File: src/rtl/hs_pkg.sv
// Shared types and constants for the 4-phase bundled-data receive bridges.
// HS_RX_SYNC3_EN selects a 3-flop request synchroniser instead of 2.
package hs_pkg;

    typedef enum logic {HS_IDLE, HS_ACK} hs_state_t;

`ifdef HS_RX_SYNC3_EN
    localparam int HS_SYNC_STAGES = 3;
`else
    localparam int HS_SYNC_STAGES = 2;
`endif

endpackage

File: src/rtl/hs_sync.sv
// Purpose: S-flop reset-to-0 synchroniser for a single asynchronous level.
// Latency: S clk edges from input change to q.
// Backpressure: none; free-running.
module hs_sync #(
    parameter int S = 2
) (
    input  logic clk,
    input  logic rst,
    input  logic d,
    output logic q
);

    logic [S-1:0] r_chain;

    always_ff @(posedge clk or negedge rst) begin
        if (!rst) begin
            r_chain <= '0;
        end else begin
            r_chain <= {r_chain[S-2:0], d};
        end
    end

    assign q = r_chain[S-1];

endmodule

File: src/rtl/hs_rx_fifo.sv
// Purpose: 4-phase r/a/d receiver into a DEPTH-entry show-ahead FIFO with a valid/ready output.
// Latency: r_i sampled at edge k -> push and a_i=1 after edge k+S (S=2, or 3 with HS_RX_SYNC3_EN).
// Backpressure: when full, a_i is withheld so upstream stalls; output pops on v_o & rdy_i.
module hs_rx_fifo
    import hs_pkg::*;
#(
    parameter int N     = 1,
    parameter int DEPTH = 4
) (
    input  logic                     clk,
    input  logic                     rst,
    input  logic                     r_i,
    output logic                     a_i,
    input  logic [N-1:0]             d_i,
    output logic                     v_o,
    input  logic                     rdy_i,
    output logic [N-1:0]             d_o,
    output logic [$clog2(DEPTH):0]   cnt_o
);

    localparam int AW = $clog2(DEPTH);
    localparam int CW = AW + 1;

    logic [N-1:0]  r_mem [DEPTH];
    logic [AW-1:0] r_wptr;
    logic [AW-1:0] r_rptr;
    logic [CW-1:0] r_cnt;
    logic          r_ack;
    hs_state_t     r_state;

    logic          w_rs;
    logic          w_full;
    logic          w_push;
    logic          w_pop;
    logic          w_ack_nxt;
    hs_state_t     w_state_nxt;

    hs_sync #(.S(HS_SYNC_STAGES)) u_req_sync (
        .clk (clk),
        .rst (rst),
        .d   (r_i),
        .q   (w_rs)
    );

    assign w_full = (r_cnt == CW'(DEPTH));
    assign w_pop  = (r_cnt != '0) && rdy_i;

    // Push is tied to the IDLE->ACK transition, so d_i is sampled exactly once per request.
    always_comb begin
        w_state_nxt = r_state;
        w_ack_nxt   = r_ack;
        w_push      = 1'b0;
        case (r_state)
            HS_IDLE: begin
                if (w_rs && !w_full) begin
                    w_push      = 1'b1;
                    w_ack_nxt   = 1'b1;
                    w_state_nxt = HS_ACK;
                end
            end
            HS_ACK: begin
                if (!w_rs) begin
                    w_ack_nxt   = 1'b0;
                    w_state_nxt = HS_IDLE;
                end
            end
            default: begin
                w_ack_nxt   = 1'b0;
                w_state_nxt = HS_IDLE;
            end
        endcase
    end

    always_ff @(posedge clk or negedge rst) begin
        if (!rst) begin
            r_state <= HS_IDLE;
            r_ack   <= 1'b0;
        end else begin
            r_state <= w_state_nxt;
            r_ack   <= w_ack_nxt;
        end
    end

    always_ff @(posedge clk or negedge rst) begin
        if (!rst) begin
            for (int i = 0; i < DEPTH; i++) begin
                r_mem[i] <= '0;
            end
        end else if (w_push) begin
            r_mem[r_wptr] <= d_i;
        end
    end

    always_ff @(posedge clk or negedge rst) begin
        if (!rst) begin
            r_wptr <= '0;
            r_rptr <= '0;
            r_cnt  <= '0;
        end else begin
            if (w_push) begin
                r_wptr <= r_wptr + 1'b1;
            end
            if (w_pop) begin
                r_rptr <= r_rptr + 1'b1;
            end
            case ({w_push, w_pop})
                2'b10:   r_cnt <= r_cnt + 1'b1;
                2'b01:   r_cnt <= r_cnt - 1'b1;
                default: r_cnt <= r_cnt;
            endcase
        end
    end

    assign a_i   = r_ack;
    assign v_o   = (r_cnt != '0);
    assign d_o   = r_mem[r_rptr];
    assign cnt_o = r_cnt;

endmodule

File: config.mk
export PLATFORM = asap7
export DESIGN_NAME = hs_rx_fifo
export DESIGN_NICKNAME = d
export VERILOG_FILES = /design/src/rtl/hs_pkg.sv /design/src/rtl/hs_sync.sv /design/src/rtl/hs_rx_fifo.sv
export SDC_FILE = /design/constraint.sdc
export NUM_CORES = 1
export LEC_CHECK = 0
export ABC_AREA = 1
export BUFFER_PORTS_ARGS = -buffer_cell BUFx2_ASAP7_75t_R
export CORE_MARGIN = 1
export CORE_UTILIZATION = 40
export CORNER = TC
export CTS_BUF_LIST = BUFx4_ASAP7_75t_R BUFx8_ASAP7_75t_R BUFx16f_ASAP7_75t_R
export DETAILED_ROUTE_END_ITERATION = 16
export REMOVE_ABC_BUFFERS = 1
export SYNTH_ARGS = -nofsm -noshare
export SYNTH_HDL_FRONTEND = slang
export SYNTH_SLANG_ARGS = --single-unit
File: constraint.sdc
# times in ps, capacitances in fF
create_clock -name clk -period 310 [get_ports clk]
set_clock_uncertainty 10 [all_clocks]
set_input_delay 46.5 -clock clk [delete_from_list [all_inputs] [get_ports clk]]
set_output_delay 46.5 -clock clk [all_outputs]
set_load 10 [all_outputs]
File: asap7_excerpts/config.mk
# Some lines of asap7/config.mk
# A value set with ?= is a default, which the design's own settings replace.
export DONT_USE_CELLS          = *x1p*_ASAP7* *xp*_ASAP7*
export DONT_USE_CELLS          += SDF* ICG*
export IO_PLACER_H             ?= M4
export IO_PLACER_V             ?= M5
export PLACE_DENSITY ?= 0.60
export MIN_ROUTING_LAYER       ?= M2
export MIN_CLK_ROUTING_LAYER   ?= M4
export MAX_ROUTING_LAYER       ?= M7
File: asap7_excerpts/tech.lef
# Some lines of asap7/lef/asap7_tech_1x_201209.lef
LAYER M1
  TYPE ROUTING ;
  DIRECTION VERTICAL ;
  PITCH 0.036 ;
  WIDTH 0.018 ;
END M1
LAYER M2
  TYPE ROUTING ;
  DIRECTION HORIZONTAL ;
  WIDTH 0.018 ;
  PITCH 0.045 0.036 ;
END M2
LAYER M3
  TYPE ROUTING ;
  DIRECTION VERTICAL ;
  PITCH 0.036 ;
  WIDTH 0.018 ;
END M3
LAYER M4
  TYPE ROUTING ;
  DIRECTION HORIZONTAL ;
  PITCH 0.048 ;
  WIDTH 0.024 ;
END M4
LAYER M5
  TYPE ROUTING ;
  DIRECTION VERTICAL ;
  PITCH 0.048 ;
  WIDTH 0.024 ;
END M5
LAYER M6
  TYPE ROUTING ;
  DIRECTION HORIZONTAL ;
  PITCH 0.064 ;
  WIDTH 0.032 ;
END M6
LAYER M7
  TYPE ROUTING ;
  DIRECTION VERTICAL ;
  PITCH 0.064 ;
  WIDTH 0.032 ;
  TYPE ROUTING ;
  DIRECTION VERTICAL ;
END M7
# Some lines of asap7/lef/asap7sc7p5t_28_R_1x_220121a.lef
SITE asap7sc7p5t
  CLASS CORE ;
  SIZE 0.054 BY 0.270 ;
END asap7sc7p5t
File: asap7_excerpts/setRC.tcl
# Some lines of asap7/setRC.tcl
# Resistance in kohm and capacitance in fF, per um of wire. Final timing uses extracted values instead.
set_layer_rc -layer M2 -resistance 4.62311E-02 -capacitance 1.84542E-01
set_layer_rc -layer M3 -resistance 3.63251E-02 -capacitance 1.53955E-01
set_layer_rc -layer M4 -resistance 2.03083E-02 -capacitance 1.89434E-01
set_layer_rc -layer M5 -resistance 1.93005E-02 -capacitance 1.71593E-01
set_layer_rc -layer M6 -resistance 1.18619E-02 -capacitance 1.76146E-01
set_layer_rc -layer M7 -resistance 1.25311E-02 -capacitance 1.47030E-01
set_wire_rc -signal -resistance 3.23151E-02 -capacitance 1.73323E-01
set_wire_rc -clock -resistance 5.13971E-02 -capacitance 1.44549E-01
File: asap7_excerpts/cells.lib
/* Parts of the Liberty data used for synthesis and timing (excerpt, values as in the source). It
   holds, for a selection of cell families, the type with the most total area after synthesis (run
   1). Some cells of the worst setup path after layout (run 1) are included. Delay tables are given
   for some arcs of that path. Further tables are examples, with their first few index points only.
   Units and nominal conditions, the same in each file, are given once. Other cells, attributes and
   tables are omitted. */
/* asap7/lib/NLDM/asap7sc7p5t_AO_RVT_TT_nldm_211120.lib.gz */
library (asap7sc7p5t_AO_RVT_TT_nldm_211120) {
  delay_model : table_lookup;
  capacitive_load_unit (1,ff);
  leakage_power_unit : "1pW";
  time_unit : "1ps";
  voltage_unit : "1V";
  nom_temperature : 25;
  nom_voltage : 0.7;
  operating_conditions (PVT_0P7V_25C) {
    process : 1;
    temperature : 25;
    voltage : 0.7;
  }
  lu_table_template (delay_template_7x7_x1) {
    variable_1 : input_net_transition;
    variable_2 : total_output_net_capacitance;
  }
  cell (AOI21x1_ASAP7_75t_R) {
    area : 0.11664;
    pin (Y) {
      direction : output;
      function : "(!A1 * !B) + (!A2 * !B)";
      timing () {
        related_pin : "A2";
        timing_sense : negative_unate;
        timing_type : combinational;
        cell_fall (delay_template_7x7_x1) {
          index_1 ("5, 10, 20, 40, 80, 160, 320");
          index_2 ("0.36, 0.72, 1.44, 2.88, 5.76, 11.52, 23.04");
          values ( \
            "6.73673, 7.811, 9.91174, 14.0489, 22.2616, 38.611, 71.2848", \
            "7.90629, 9.02455, 11.1392, 15.2868, 23.5011, 39.8788, 72.515", \
            "9.68339, 10.9649, 13.3614, 17.7008, 25.9404, 42.3269, 74.9015", \
            "12.2613, 13.8808, 16.7794, 21.8327, 30.7354, 47.1422, 79.8268", \
            "15.6422, 17.7701, 21.5903, 27.9274, 38.5339, 56.5924, 89.5696", \
            "19.6547, 22.5813, 27.8031, 36.315, 50.07, 71.9554, 108.557", \
            "24.397, 28.3656, 35.4219, 46.8271, 65.4933, 93.9671, 138.275" \
          );
        }
      }
    }
    pin (A1) {
      direction : input;
      capacitance : 1.11252;
    }
    pin (A2) {
      direction : input;
      capacitance : 0.963289;
    }
    pin (B) {
      direction : input;
      capacitance : 1.13437;
    }
  }
}
/* asap7/lib/NLDM/asap7sc7p5t_INVBUF_RVT_TT_nldm_220122.lib.gz */
library (asap7sc7p5t_INVBUF_RVT_TT_nldm_211120) {
  lu_table_template (delay_template_7x7_x1) {
    variable_1 : input_net_transition;
    variable_2 : total_output_net_capacitance;
  }
  cell (INVx1_ASAP7_75t_R) {
    area : 0.04374;
    pin (Y) {
      direction : output;
      function : "!A";
      timing () {
        related_pin : "A";
        timing_sense : negative_unate;
        timing_type : combinational;
        cell_rise (delay_template_7x7_x1) {
          index_1 ("5, 10, 20, 40, 80, 160, 320");
          index_2 ("0.72, 1.44, 2.88, 5.76, 11.52, 23.04, 46.08");
          values ( \
            "6.90715, 9.84125, 15.5755, 26.9756, 49.6911, 95.0852, 185.841", \
            "8.69936, 11.6159, 17.3129, 28.738, 51.4415, 96.774, 187.526", \
            "11.5932, 15.2686, 21.1646, 32.4575, 55.0418, 100.506, 191.151", \
            "15.6899, 20.6986, 28.2361, 39.9619, 62.513, 107.798, 198.791", \
            "21.0838, 28.1233, 38.7407, 54.3196, 77.9532, 123.03, 213.516", \
            "28.5652, 38.3047, 53.061, 74.7708, 106.1, 154.007, 243.749", \
            "38.8422, 52.0426, 72.259, 102.852, 146.785, 210.057, 305.864" \
          );
        }
      }
    }
    pin (A) {
      direction : input;
      capacitance : 0.619928;
    }
  }
}
/* asap7/lib/NLDM/asap7sc7p5t_OA_RVT_TT_nldm_211120.lib.gz */
library (asap7sc7p5t_OA_RVT_TT_nldm_211120) {
  cell (OAI21x1_ASAP7_75t_R) {
    area : 0.11664;
    leakage_power () {
      value : 140.085;
    }
    pin (Y) {
      direction : output;
      function : "(!A1 * !A2) + (!B)";
    }
    pin (A1) {
      direction : input;
      capacitance : 1.1124;
    }
    pin (A2) {
      direction : input;
      capacitance : 0.952497;
    }
    pin (B) {
      direction : input;
      capacitance : 1.25069;
    }
  }
}
/* asap7/lib/NLDM/asap7sc7p5t_SEQ_RVT_TT_nldm_220123.lib */
library (asap7sc7p5t_SEQ_RVT_TT_nldm_220123) {
  power_lut_template (passive_power_template_7x1) {
    variable_1 : input_transition_time;
  }
  cell (DFFASRHQNx1_ASAP7_75t_R) {
    area : 0.37908;
    leakage_power () {
      value : 288.555;
    }
    pin (QN) {
      direction : output;
      function : "IQN";
    }
    pin (CLK) {
      direction : input;
      capacitance : 0.462899;
      internal_power () {
        when : "(!D * !RESETN * !SETN * !QN)";
        rise_power (passive_power_template_7x1) {
          index_1 ("5, 10, 20");
          values ( \
            "0.267014, 0.264108, 0.259228" \
          );
        }
      }
    }
    pin (D) {
      direction : input;
      capacitance : 0.561679;
    }
    pin (RESETN) {
      direction : input;
      capacitance : 0.73979;
    }
    pin (SETN) {
      direction : input;
      capacitance : 1.07945;
    }
    ff (IQN,IQNN) {
      clear : "!SETN";
      clocked_on : "CLK";
      next_state : "!D";
      preset : "!RESETN";
    }
  }
}
/* asap7/lib/NLDM/asap7sc7p5t_SIMPLE_RVT_TT_nldm_211120.lib.gz */
library (asap7sc7p5t_SIMPLE_RVT_TT_nldm_211120) {
  cell (NAND2x2_ASAP7_75t_R) {
    area : 0.1458;
    leakage_power () {
      value : 182.471;
    }
    pin (Y) {
      direction : output;
      function : "(!A) + (!B)";
    }
    pin (A) {
      direction : input;
      capacitance : 1.92205;
    }
    pin (B) {
      direction : input;
      capacitance : 2.03952;
    }
  }
  cell (NOR2x1_ASAP7_75t_R) {
    area : 0.08748;
    leakage_power () {
      value : 82.0628;
    }
    pin (Y) {
      direction : output;
      function : "(!A * !B)";
    }
    pin (A) {
      direction : input;
      capacitance : 1.00136;
    }
    pin (B) {
      direction : input;
      capacitance : 1.01718;
    }
  }
  cell (XOR2x2_ASAP7_75t_R) {
    area : 0.16038;
    leakage_power () {
      value : 239.295;
    }
    pin (Y) {
      direction : output;
      function : "(A * !B) + (!A * B)";
    }
    pin (A) {
      direction : input;
      capacitance : 0.920837;
    }
    pin (B) {
      direction : input;
      capacitance : 0.972031;
    }
  }
}
# == The excerpt's cells in the synthesized netlist (run 1) ==
# synth_cells_by_type
lib_cell,count,total_area_um2
DFFASRHQNx1,15,5.686
XOR2x2,6,0.962
NAND2x2,5,0.729
OAI21x1,5,0.583
NOR2x1,5,0.437
AOI21x1,3,0.350
INVx1,8,0.350
other types (12),29,2.814
total,76,11.912

# == Slew, load and delay along the final worst setup path (run 1) ==
# With extracted wires. A load is pins plus wire; the timer also models wire resistance, so a delay can differ from the table's value at that load.
# layout_launch
path_type,reg2out
launch_clk_at_ps,50.1
# layout_path_arcs
lib_cell,pins,edges,input_wire_delay_ps,input_transition_ps,fanout,load_cap_fF,arc_delay_ps,t_out_ps
DFFASRHQNx1,CLK->QN,rise->fall,0.0,19.1,3,2.90,71.9,122.0
INVx1,A->Y,fall->rise,0.3,38.7,3,3.14,28.7,151.1
AOI21x1,A2->Y,rise->fall,0.2,35.9,1,0.54,12.5,163.8
AO32x1,B2->Y,fall->fall,0.0,16.8,1,0.62,31.7,195.5
BUFx2,A->Y,fall->fall,0.0,11.2,1,10.10,35.6,231.2
# layout_path_end
arrival_time_ps,232.1
t_required_ps,253.5
setup_slack_ps,21.4

==> impl_metrics.env, run 1 <==
export IMPL_status="finished clean"
export IMPL_finalHoldViolCount=0
export IMPL_design_die_area_um2=55.61
export IMPL_n_antenna_cell=0
export IMPL_drive_gt1_share_pct=37.74
export IMPL_io_buffers=10
export IMPL_clk_pin_slew_ps=19
export IMPL_start_util_pct=43.00
export IMPL_required_ps=254
export IMPL_dp_hpwl_um=135.8
export IMPL_timing_final_ws_setup_ps=21.36
export IMPL_ys_types=19
export IMPL_relSlewSlack_pct=62.86
export IMPL_worst_slew_pin_slew_ps=118.9
export IMPL_wl_um=168
export IMPL_ant_nets=0
export IMPL_grt_usage_pct=4.282
export IMPL_synth_area_leaders="DFFASRHQNx1 (48%), XOR2x2 (8.1%), NAND2x2 (6.1%), NAND2x1 (5.9%), OAI21x1 (4.9%)"
export IMPL_fmax_mhz=3465
export IMPL_ys_ff_latch=15
export IMPL_period_minus_slack_ps=288.6
export IMPL_cts_htree_levels=1
export IMPL_crit_type="reg -> out"
export IMPL_dr_pass1_iters=3
export IMPL_yosysTopAreaCell="DFFASRHQNx1"
export IMPL_yosysTopAreaCellShare_pct=47.74
export IMPL_fin_cells=144
export IMPL_finalSetupTns_ps=0
export IMPL_io_pins=11
export IMPL_finalCritPeriodShare_pct=93.11
export IMPL_dp_cells=138
export IMPL_nets=112
export IMPL_cts_sinks=15
export IMPL_vdd_ir_drop_max_v=0.008755
export IMPL_rsz0062_at_grt="no"
export IMPL_via_per_inst=4.840
export IMPL_drc_errors=0
export IMPL_avgRoutedWirePerCell_um=1.167
export IMPL_cp_max_fo=3
export IMPL_cts_tree="done"
export IMPL_post_synth_instance_area_um2=11.91
export IMPL_power_density_nw_per_um2=24550
export IMPL_cts_hold_buf=2
export IMPL_gp_congestion=0.4682
export IMPL_leakage_uw=0.008480
export IMPL_die_h_um=7.457
export IMPL_clockBufferDepth=2
export IMPL_num_vias=697
export IMPL_setup_viol=0
export IMPL_die_x_um=7.457
export IMPL_cts_buffers=3
export IMPL_arrival_ps=232
export IMPL_post_cts_setup_buffers=0
export IMPL_dp_slack_ps=39.43
export IMPL_grt_overflow_total=0
export IMPL_clk_latency_ps=50
export IMPL_crit_path_end_kind="output port"
export IMPL_slew_viol_final=0
export IMPL_syn2layout_area_growth_pct=24.36
export IMPL_coreArea_um2=27.70
export IMPL_root_buffer="BUFx4"
export IMPL_cp_start_kind="flop"
export IMPL_power_uw=363.7
export IMPL_hold_path_class="in -> async"
export IMPL_drtIter0Drc=5
export IMPL_grt_pass1_wl_um=299
export IMPL_cap_violations=0
export IMPL_grt_pass1_vias=707
export IMPL_row_count=19
export IMPL_ys_seq_area_share_pct=47.74
export IMPL_whs_ps=2.694
export IMPL_syn_inst=76
export IMPL_avgSynthCellArea_um2=0.1567
export IMPL_grt_max_degree=16
export IMPL_ys_warn_count=1
export IMPL_postCtsResizedCells=0
==> routing by layer <==
metal / global-route usage [%] / wire [um]
M2: 9.103 / 71
M3: 7.629 / 76
M4: 1.884 / 9
M5: 2.661 / 12
M6: 0 / 0
M7: 0 / 0
==> report_power, final <==
part	switching, uW	total, uW	internal, uW
sequential	29.2	124	95.1
combinational	123	202	78.3
clock	19.3	37.6	18.3
total	172	364	192
==> synth_stat cells <==
cell type / n
NAND2x2: 5
INVx2: 3
OR4x1: 4
NOR2x2: 2
XOR2x1: 1
AND3x1: 1
NAND2x1: 8
AOI21x1: 3
XOR2x2: 6
BUFx6f: 1
INVx4: 1
TIEHIx1: 1
DFFASRHQNx1: 15
AO21x2: 4
AND2x2: 2
NOR2x1: 5
AO32x1: 1
INVx1: 8
OAI21x1: 5
==> logic make-up after synthesis <==
family	count (synthesis)	share of synthesized area, %
AOI/OAI and AO/OA	13	12.24
xor gates and xnor gates	7	9.547
buffers and inverters	13	6.365
DFF	15	47.74
other	1	0.3672
and+or+nand+nor	27	23.75
==> worst paths after layout <==
path	start	end	slack (ps)	cells after the start
min in group clk	r_i	u_req_sync.r_chain[0]	3	2
setup / recovery	r_rptr[1]	d_o	21	4
hold / removal	rst	r_mem[2]	3	2
max in group asynchronous	rst	r_rptr[1]	267	2
hold reg to reg	u_req_sync.r_chain[0]	u_req_sync.r_chain[1]	37	1
setup reg to reg	cnt_o[1]	cnt_o[1]	40	6
==> cells in the final DEF (no fill, tap or decap), drive strengths merged <==
cell       count
OAI21          5
AOI21          3
NOR2           7
AND2           2
AO21           4
INV           13
NAND2         13
AO32           1
AND3           1
XOR2           7
OR4            4
BUF           16
DFFASRHQN     15
TIEHI         15
==> sequential cells by signal (all words and copies together), names as in the netlist <==
name                cells
r_mem                   4
r_rptr                  2
a_i                     1
cnt_o                   3
r_state                 1
r_wptr                  2
u_req_sync.r_chain      2
==> through the flow <==
step / instance area, um^2 / util (%)
2_1_floorplan: 12.38 / -
3_3_place_gp: 14.30 / 51.63
3_5_place_dp: 14.30 / 51.63
4_1_cts: 14.81 / 53.47
5_1_grt: 14.81 / 53.47
6_report: 14.81 / 53.47
==> critical path, stage by stage, from the launching register on <==
cell and delay [ps]:
DFFASRHQNx1 72, INVx1 29, AOI21x1 13, AO32x1 32, BUFx2 36
==> cell type report <==
class	count	area [um^2]
fill	153	12.89
sequential	15	5.686
multi-input combinational	47	5.424
tap	38	1.108
timing repair buffer	13	0.9623
tie	15	0.6561
inverter	12	0.6124
clock buffer	3	0.3062
clock inverter	1	0.05832
No activity file was read; power rests on OpenSTA's default activity.
==> run 2, diff against run 1 <==
--- a/config.mk
+++ b/config.mk
@@ -7,6 +7,7 @@
 export LEC_CHECK = 0
 export ABC_AREA = 1
 export BUFFER_PORTS_ARGS = -buffer_cell BUFx2_ASAP7_75t_R
+export CORE_ASPECT_RATIO = 0.9
 export CORE_MARGIN = 1
 export CORE_UTILIZATION = 40
 export CORNER = TC
==> impl_metrics.env, run 2 (same netlist as run 1, synthesis figures left out) <==
export IMPL_drtIter0Drc=8
export IMPL_crit_type="reg -> out"
export IMPL_dr_pass1_iters=2
export IMPL_crit_chain="INVx1 > AOI21x1 > AO32x1 > BUFx2"
export IMPL_path_depth=4
export IMPL_crit_path_end_kind="output port"
export IMPL_cp_top_family="flip-flops"
export IMPL_setup_viol=0
export IMPL_fmax_mhz=3447
export IMPL_clk_pin_slew_ps=19
export IMPL_r2r_cells=6
export IMPL_row_count=18
export IMPL_finalSetupTns_ps=0
export IMPL_cts_hold_buf=2
export IMPL_cts_htree_levels=1
export IMPL_gp_congestion=0.4815
export IMPL_ant_nets=0
export IMPL_rsz0062_at_grt="no"
export IMPL_grt_max_degree=16
export IMPL_arrival_ps=234
export IMPL_cts_sinks=15
export IMPL_worst_slew_pin_slew_ps=119.4
export IMPL_dp_hpwl_um=132.5
export IMPL_root_buffer="BUFx4"
export IMPL_slowest_delay_ps=72
export IMPL_hold_path_class="in -> reg"
export IMPL_clk_latency_ps=50
export IMPL_whs_ps=3.028
export IMPL_vdd_ir_drop_max_v=0.009330
export IMPL_finalCritPeriodShare_pct=93.58
export IMPL_fillCellCount=156
export IMPL_grt_pass1_wl_um=288
export IMPL_postCtsResizedCells=0
export IMPL_design_area_um2=14.80
export IMPL_holdPathStages=2
export IMPL_io_buffers=10
export IMPL_regMostFlops="r_mem"
export IMPL_period_minus_slack_ps=290.1
export IMPL_n_antenna_cell=0
export IMPL_clockBufferDepth=2
export IMPL_ff_latch_area_um2=5.686
export IMPL_crit_slowest_cell="DFFASRHQNx1"
export IMPL_grt_usage_pct=4.353
export IMPL_via_per_inst=5.021
export IMPL_die_x_um=7.752
export IMPL_cp_max_fo=3
export IMPL_multi_input_area_um2=5.424
export IMPL_finalHoldViolCount=0
export IMPL_nets=112
export IMPL_start_util_pct=42.82
export IMPL_relSlewSlack_pct=62.68
export IMPL_cts_tree="done"
export IMPL_drive_gt1_share_pct=37.74
export IMPL_syn2layout_area_growth_pct=24.23
export IMPL_hp_start="r_i"
export IMPL_die_h_um=7.177
export IMPL_drc_errors=0
export IMPL_place_area_um2=14.24
export IMPL_num_vias=713
export IMPL_cp_start_kind="flop"
export IMPL_final_cell_mix="DFFASRHQNx1 (15), TIEHIx1 (15), BUFx2 (12), INVx1 (8), NAND2x1 (8)"
export IMPL_io_pins=11
export IMPL_wl_um=169
export IMPL_avgRoutedWirePerCell_um=1.190
export IMPL_grt_pass1_vias=693
export IMPL_cap_violations=0
export IMPL_coreArea_um2=27.82
export IMPL_path_buf_inv=2
export IMPL_largest_reg_flops=4
export IMPL_grt_overflow_total=0
export IMPL_status="finished clean"
export IMPL_cts_buffers=3
export IMPL_reg2reg_from="cnt_o[1]"
export IMPL_required_ps=254
export IMPL_post_cts_setup_buffers=0
export IMPL_design_die_area_um2=55.64
export IMPL_slew_viol_final=0
export IMPL_startpoint="r_rptr[1]"
export IMPL_power_density_nw_per_um2=24850
export IMPL_leakage_uw=0.008548
## run 2: cell count changes in the layout (fill, tap and decap cells not counted)
cell	change
INVx2	-1
BUFx4	+1
## run 2: final cells by class
cell class / count / share of cell area [%]
flip-flops and latches: 15 / 38.42
multi-input cells: 47 / 36.65
well taps: 36 / 7.094
repair buffers: 13 / 6.502
tie cells: 15 / 4.433
inverters: 12 / 4.138
clock buffers: 4 / 2.759
## run 2: where the power goes
| part | internal, uW | total [uW] | switching, uW |
|---|---|---|---|
| clock network | 23.1 | 41.6 | 18.4 |
| logic | 78.3 | 202 | 123 |
| registers | 95.2 | 125 | 29.4 |
## run 2: worst register-to-register path: cells and delay by family, from the launching register on
kind / cells / stage delay [ps]
compound gates: 2 / 79
flops: 1 / 75
simple gates: 4 / 93
## run 2: worst paths after layout
kind	endpoint	slack [ps]
max	d_o	20
max reg2reg	cnt_o[1]	38
max in group asynchronous	cnt_o[1]	268
min in group asynchronous	r_rptr[1]	4
min reg2reg	u_req_sync.r_chain[1]	38
min	u_req_sync.r_chain[0]	3
## run 2: metal layers
layer / up-vias / track usage, % / routed length, um
M7: - / 0 / 0
M6: 0 / 0 / 0
M5: 0 / 2.692 / 9
M4: 12 / 2.269 / 12
M3: 25 / 7.742 / 79
M2: 396 / 9.040 / 68
M1: 280 / - / -
## run 2: through the flow
stage / instances / setup WS, ps / utilization (%) / total power [uW]
after CTS: 142 / 19.99 / 53.20 / 369.3
after global placement: 136 / 43.05 / 51.21 / 326.9
after detailed placement: 136 / 39.77 / 51.21 / 328.0
after floorplan: 89 / 41.47 / - / 297.7
after global routing: 142 / 14.49 / 53.20 / 379.5
final: 142 / 19.90 / 53.20 / 367.8
==> run 3, diff against run 2 <==
--- a/config.mk
+++ b/config.mk
@@ -5,9 +5,8 @@
 export SDC_FILE = /design/constraint.sdc
 export NUM_CORES = 1
 export LEC_CHECK = 0
-export ABC_AREA = 1
 export BUFFER_PORTS_ARGS = -buffer_cell BUFx2_ASAP7_75t_R
-export CORE_ASPECT_RATIO = 0.9
+export CORE_ASPECT_RATIO = 1.75
 export CORE_MARGIN = 1
 export CORE_UTILIZATION = 40
 export CORNER = TC
@@ -16,4 +15,6 @@
 export REMOVE_ABC_BUFFERS = 1
 export SYNTH_ARGS = -nofsm -noshare
 export SYNTH_HDL_FRONTEND = slang
+export SYNTH_HIERARCHICAL = 1
+export SYNTH_MINIMUM_KEEP_SIZE = 0
 export SYNTH_SLANG_ARGS = --single-unit
==> impl_metrics.env, run 3 <==
export IMPL_cts_buffers=3
export IMPL_power_uw=296.8
export IMPL_wl_m2_um=53
export IMPL_dr_pass1_iters=2
export IMPL_ant_nets=0
export IMPL_clk_latency_ps=51
export IMPL_drive_gt1_share_pct=35.85
export IMPL_relSlewSlack_pct=73.34
export IMPL_grt_usage_pct=4.253
export IMPL_final_util_pct=52.36
export IMPL_io_pins=11
export IMPL_dr_wl_m4_um=8
export IMPL_slew_viol_final=0
export IMPL_cts_sinks=15
export IMPL_final_cell_mix="DFFASRHQNx1 (15), TIEHIx1 (15), BUFx2 (13), INVx1 (10), AO21x1 (6)"
export IMPL_io_buffers=10
export IMPL_finalHoldViolCount=0
export IMPL_drtIter0Drc=8
export IMPL_yosysMostFrequentCell="DFFASRHQNx1"
export IMPL_r2r_slack_ps=85
export IMPL_post_cts_setup_buffers=0
export IMPL_cts_tree="done"
export IMPL_synth_area_leaders="DFFASRHQNx1 (48%), AO21x1 (4.4%), OA211x2 (3.9%), INVx1 (3.7%), AND3x1 (3.0%)"
export IMPL_clockBufferDepth=2
export IMPL_setup_viol=0
export IMPL_row_count=26
export IMPL_drc_errors=0
export IMPL_largest_reg_flops=4
export IMPL_grt_max_degree=16
export IMPL_syn_inst=79
export IMPL_cp_max_fo=5
export IMPL_num_vias=731
export IMPL_die_h_um=9.191
export IMPL_avgSynthCellArea_um2=0.1497
export IMPL_status="finished clean"
export IMPL_ys_flop_type="DFFASRHQNx1"
export IMPL_avgRoutedWirePerCell_um=1.127
export IMPL_clk_pin_slew_ps=21
export IMPL_fillCellCount=150
export IMPL_root_buffer="BUFx4"
export IMPL_reg2reg_from="u_req_sync/r_chain[1]"
export IMPL_ys_seq_area_share_pct=48.09
export IMPL_hold_path_class="in -> async"
export IMPL_crit_path_end_kind="output port"
export IMPL_finalCritPeriodShare_pct=94.94
export IMPL_yosysTopAreaCellShare_pct=48.09
export IMPL_finalSetupTns_ps=0
export IMPL_fin_cells=158
export IMPL_leakage_uw=0.008820
export IMPL_cap_violations=0
export IMPL_gp_congestion=0.4844
export IMPL_cp_start_kind="flop"
export IMPL_nets=112
export IMPL_fmax_mhz=3398
export IMPL_dp_cells=151
export IMPL_r2r_end="cnt_o[1]"
export IMPL_regMostFlops="r_mem"
export IMPL_dr_wl_m3_um=109
export IMPL_ys_async_sr_fraction_pct=100.0
export IMPL_coreArea_um2=28.43
export IMPL_r2r_cells=5
export IMPL_rsz0062_at_grt="no"
export IMPL_cts_htree_levels=1
export IMPL_wl_um=178
export IMPL_ys_ff_latch=15
export IMPL_n_antenna_cell=0
export IMPL_required_ps=254
export IMPL_start_util_pct=41.59
export IMPL_grt_pass1_wl_um=298
export IMPL_die_x_um=6.109
export IMPL_vdd_ir_drop_max_v=0.005846
export IMPL_grt_overflow_total=0
export IMPL_ys_types=27
export IMPL_synth_commonest_cells="DFFASRHQNx1 (15), INVx1 (10), AO21x1 (6)"
export IMPL_crit_type="reg -> out"
export IMPL_worst_slew_pin_slew_ps=85.31
export IMPL_via_per_inst=4.627
export IMPL_period_minus_slack_ps=294.3
export IMPL_design_die_area_um2=56.15
export IMPL_grt_pass1_vias=721
export IMPL_arrival_ps=238
export IMPL_power_density_nw_per_um2=19940
export IMPL_dp_hpwl_um=139.1
export IMPL_ys_warn_count=33
export IMPL_post_synth_instance_area_um2=11.82
export IMPL_yosysTopAreaCell="DFFASRHQNx1"
export IMPL_syn2layout_area_growth_pct=25.90
-- run 3: worst max path at each step --
stage / start / to / slack, ps / cells after the start
floorplan: cnt_o[2] / r_rptr[1] / 51 / 4
global route: r_rptr[1] / d_o / 10 / 4
detailed placement: r_rptr[1] / d_o / 73 / 4
finish: r_rptr[1] / d_o / 16 / 4
global placement: r_rptr[1] / d_o / 76 / 4
CTS: r_rptr[1] / d_o / 15 / 4
-- run 3: cell families (layout without fill, tap and decap cells) --
family                 Yosys count  count (layout)  synth area share, %
AND/OR/NAND/NOR                 24              24                20.72
AO/OA/AOI/OAI                   16              16                13.93
flip-flops                      15              15                48.09
other                            2              15               0.7398
XOR/XNOR                         5               5                7.152
buffers and inverters           17              31                9.371
-- run 3: layer usage --
| layer | vias up | share of wire, % | GRT usage (%) |
|---|---|---|---|
| M2 | 412 | 30 | 6.671 |
| M4 | 12 | 4.5 | 1.506 |
| M6 | 0 | 0 | 0 |
| M7 | - | 0 | 0 |
| M3 | 22 | 61 | 9.995 |
| M5 | 0 | 3.9 | 2.042 |
| M1 | 285 | - | - |
-- run 3: what timing repair did --
action                                 4_1_cts  5_1_grt
resized for setup                            0        0
hold buffers                                 2        1
endpoints found under the hold margin       16        1
-- run 3: metrics by stage --
| step | area, um^2 | setup WS [ps] | hold WS (ps) |
|---|---|---|---|
| 2_1_floorplan | 12.03 | 51.43 | 15.34 |
| 3_3_place_gp | 14.27 | 75.67 | 42.02 |
| 3_5_place_dp | 14.27 | 73.05 | 42.11 |
| 4_1_cts | 14.81 | 14.86 | 0.9266 |
| 5_1_grt | 14.89 | 9.620 | 3.305 |
| 6_report | 14.89 | 15.68 | 2.588 |
-- run 3: cell type report --
cell class / count / area (um^2) / area share, %
Clock buffer: 3 / 0.3062 / 2.057
Tie cell: 15 / 0.6561 / 4.407
Multi-Input combinational cell: 45 / 4.943 / 33.20
Sequential cell: 15 / 5.686 / 38.20
Tap cell: 52 / 1.516 / 10.19
Inverter: 14 / 0.7436 / 4.995
Timing Repair Buffer: 13 / 0.9477 / 6.366
Clock inverter: 1 / 0.08748 / 0.5877
-- run 3: critical path, cell delays in order (launching register included) --
cell and delay (ps):
DFFASRHQNx1 80, NAND2x1 14, OA211x2 35, AO21x1 22, BUFx2 35
-- run 3: power breakdown --
part,switching [uW],total [uW],internal (uW)
logic,83.9,143,59.4
clock network,21.0,40.1,19.1
registers,29.7,113,83.8
total,135,297,162
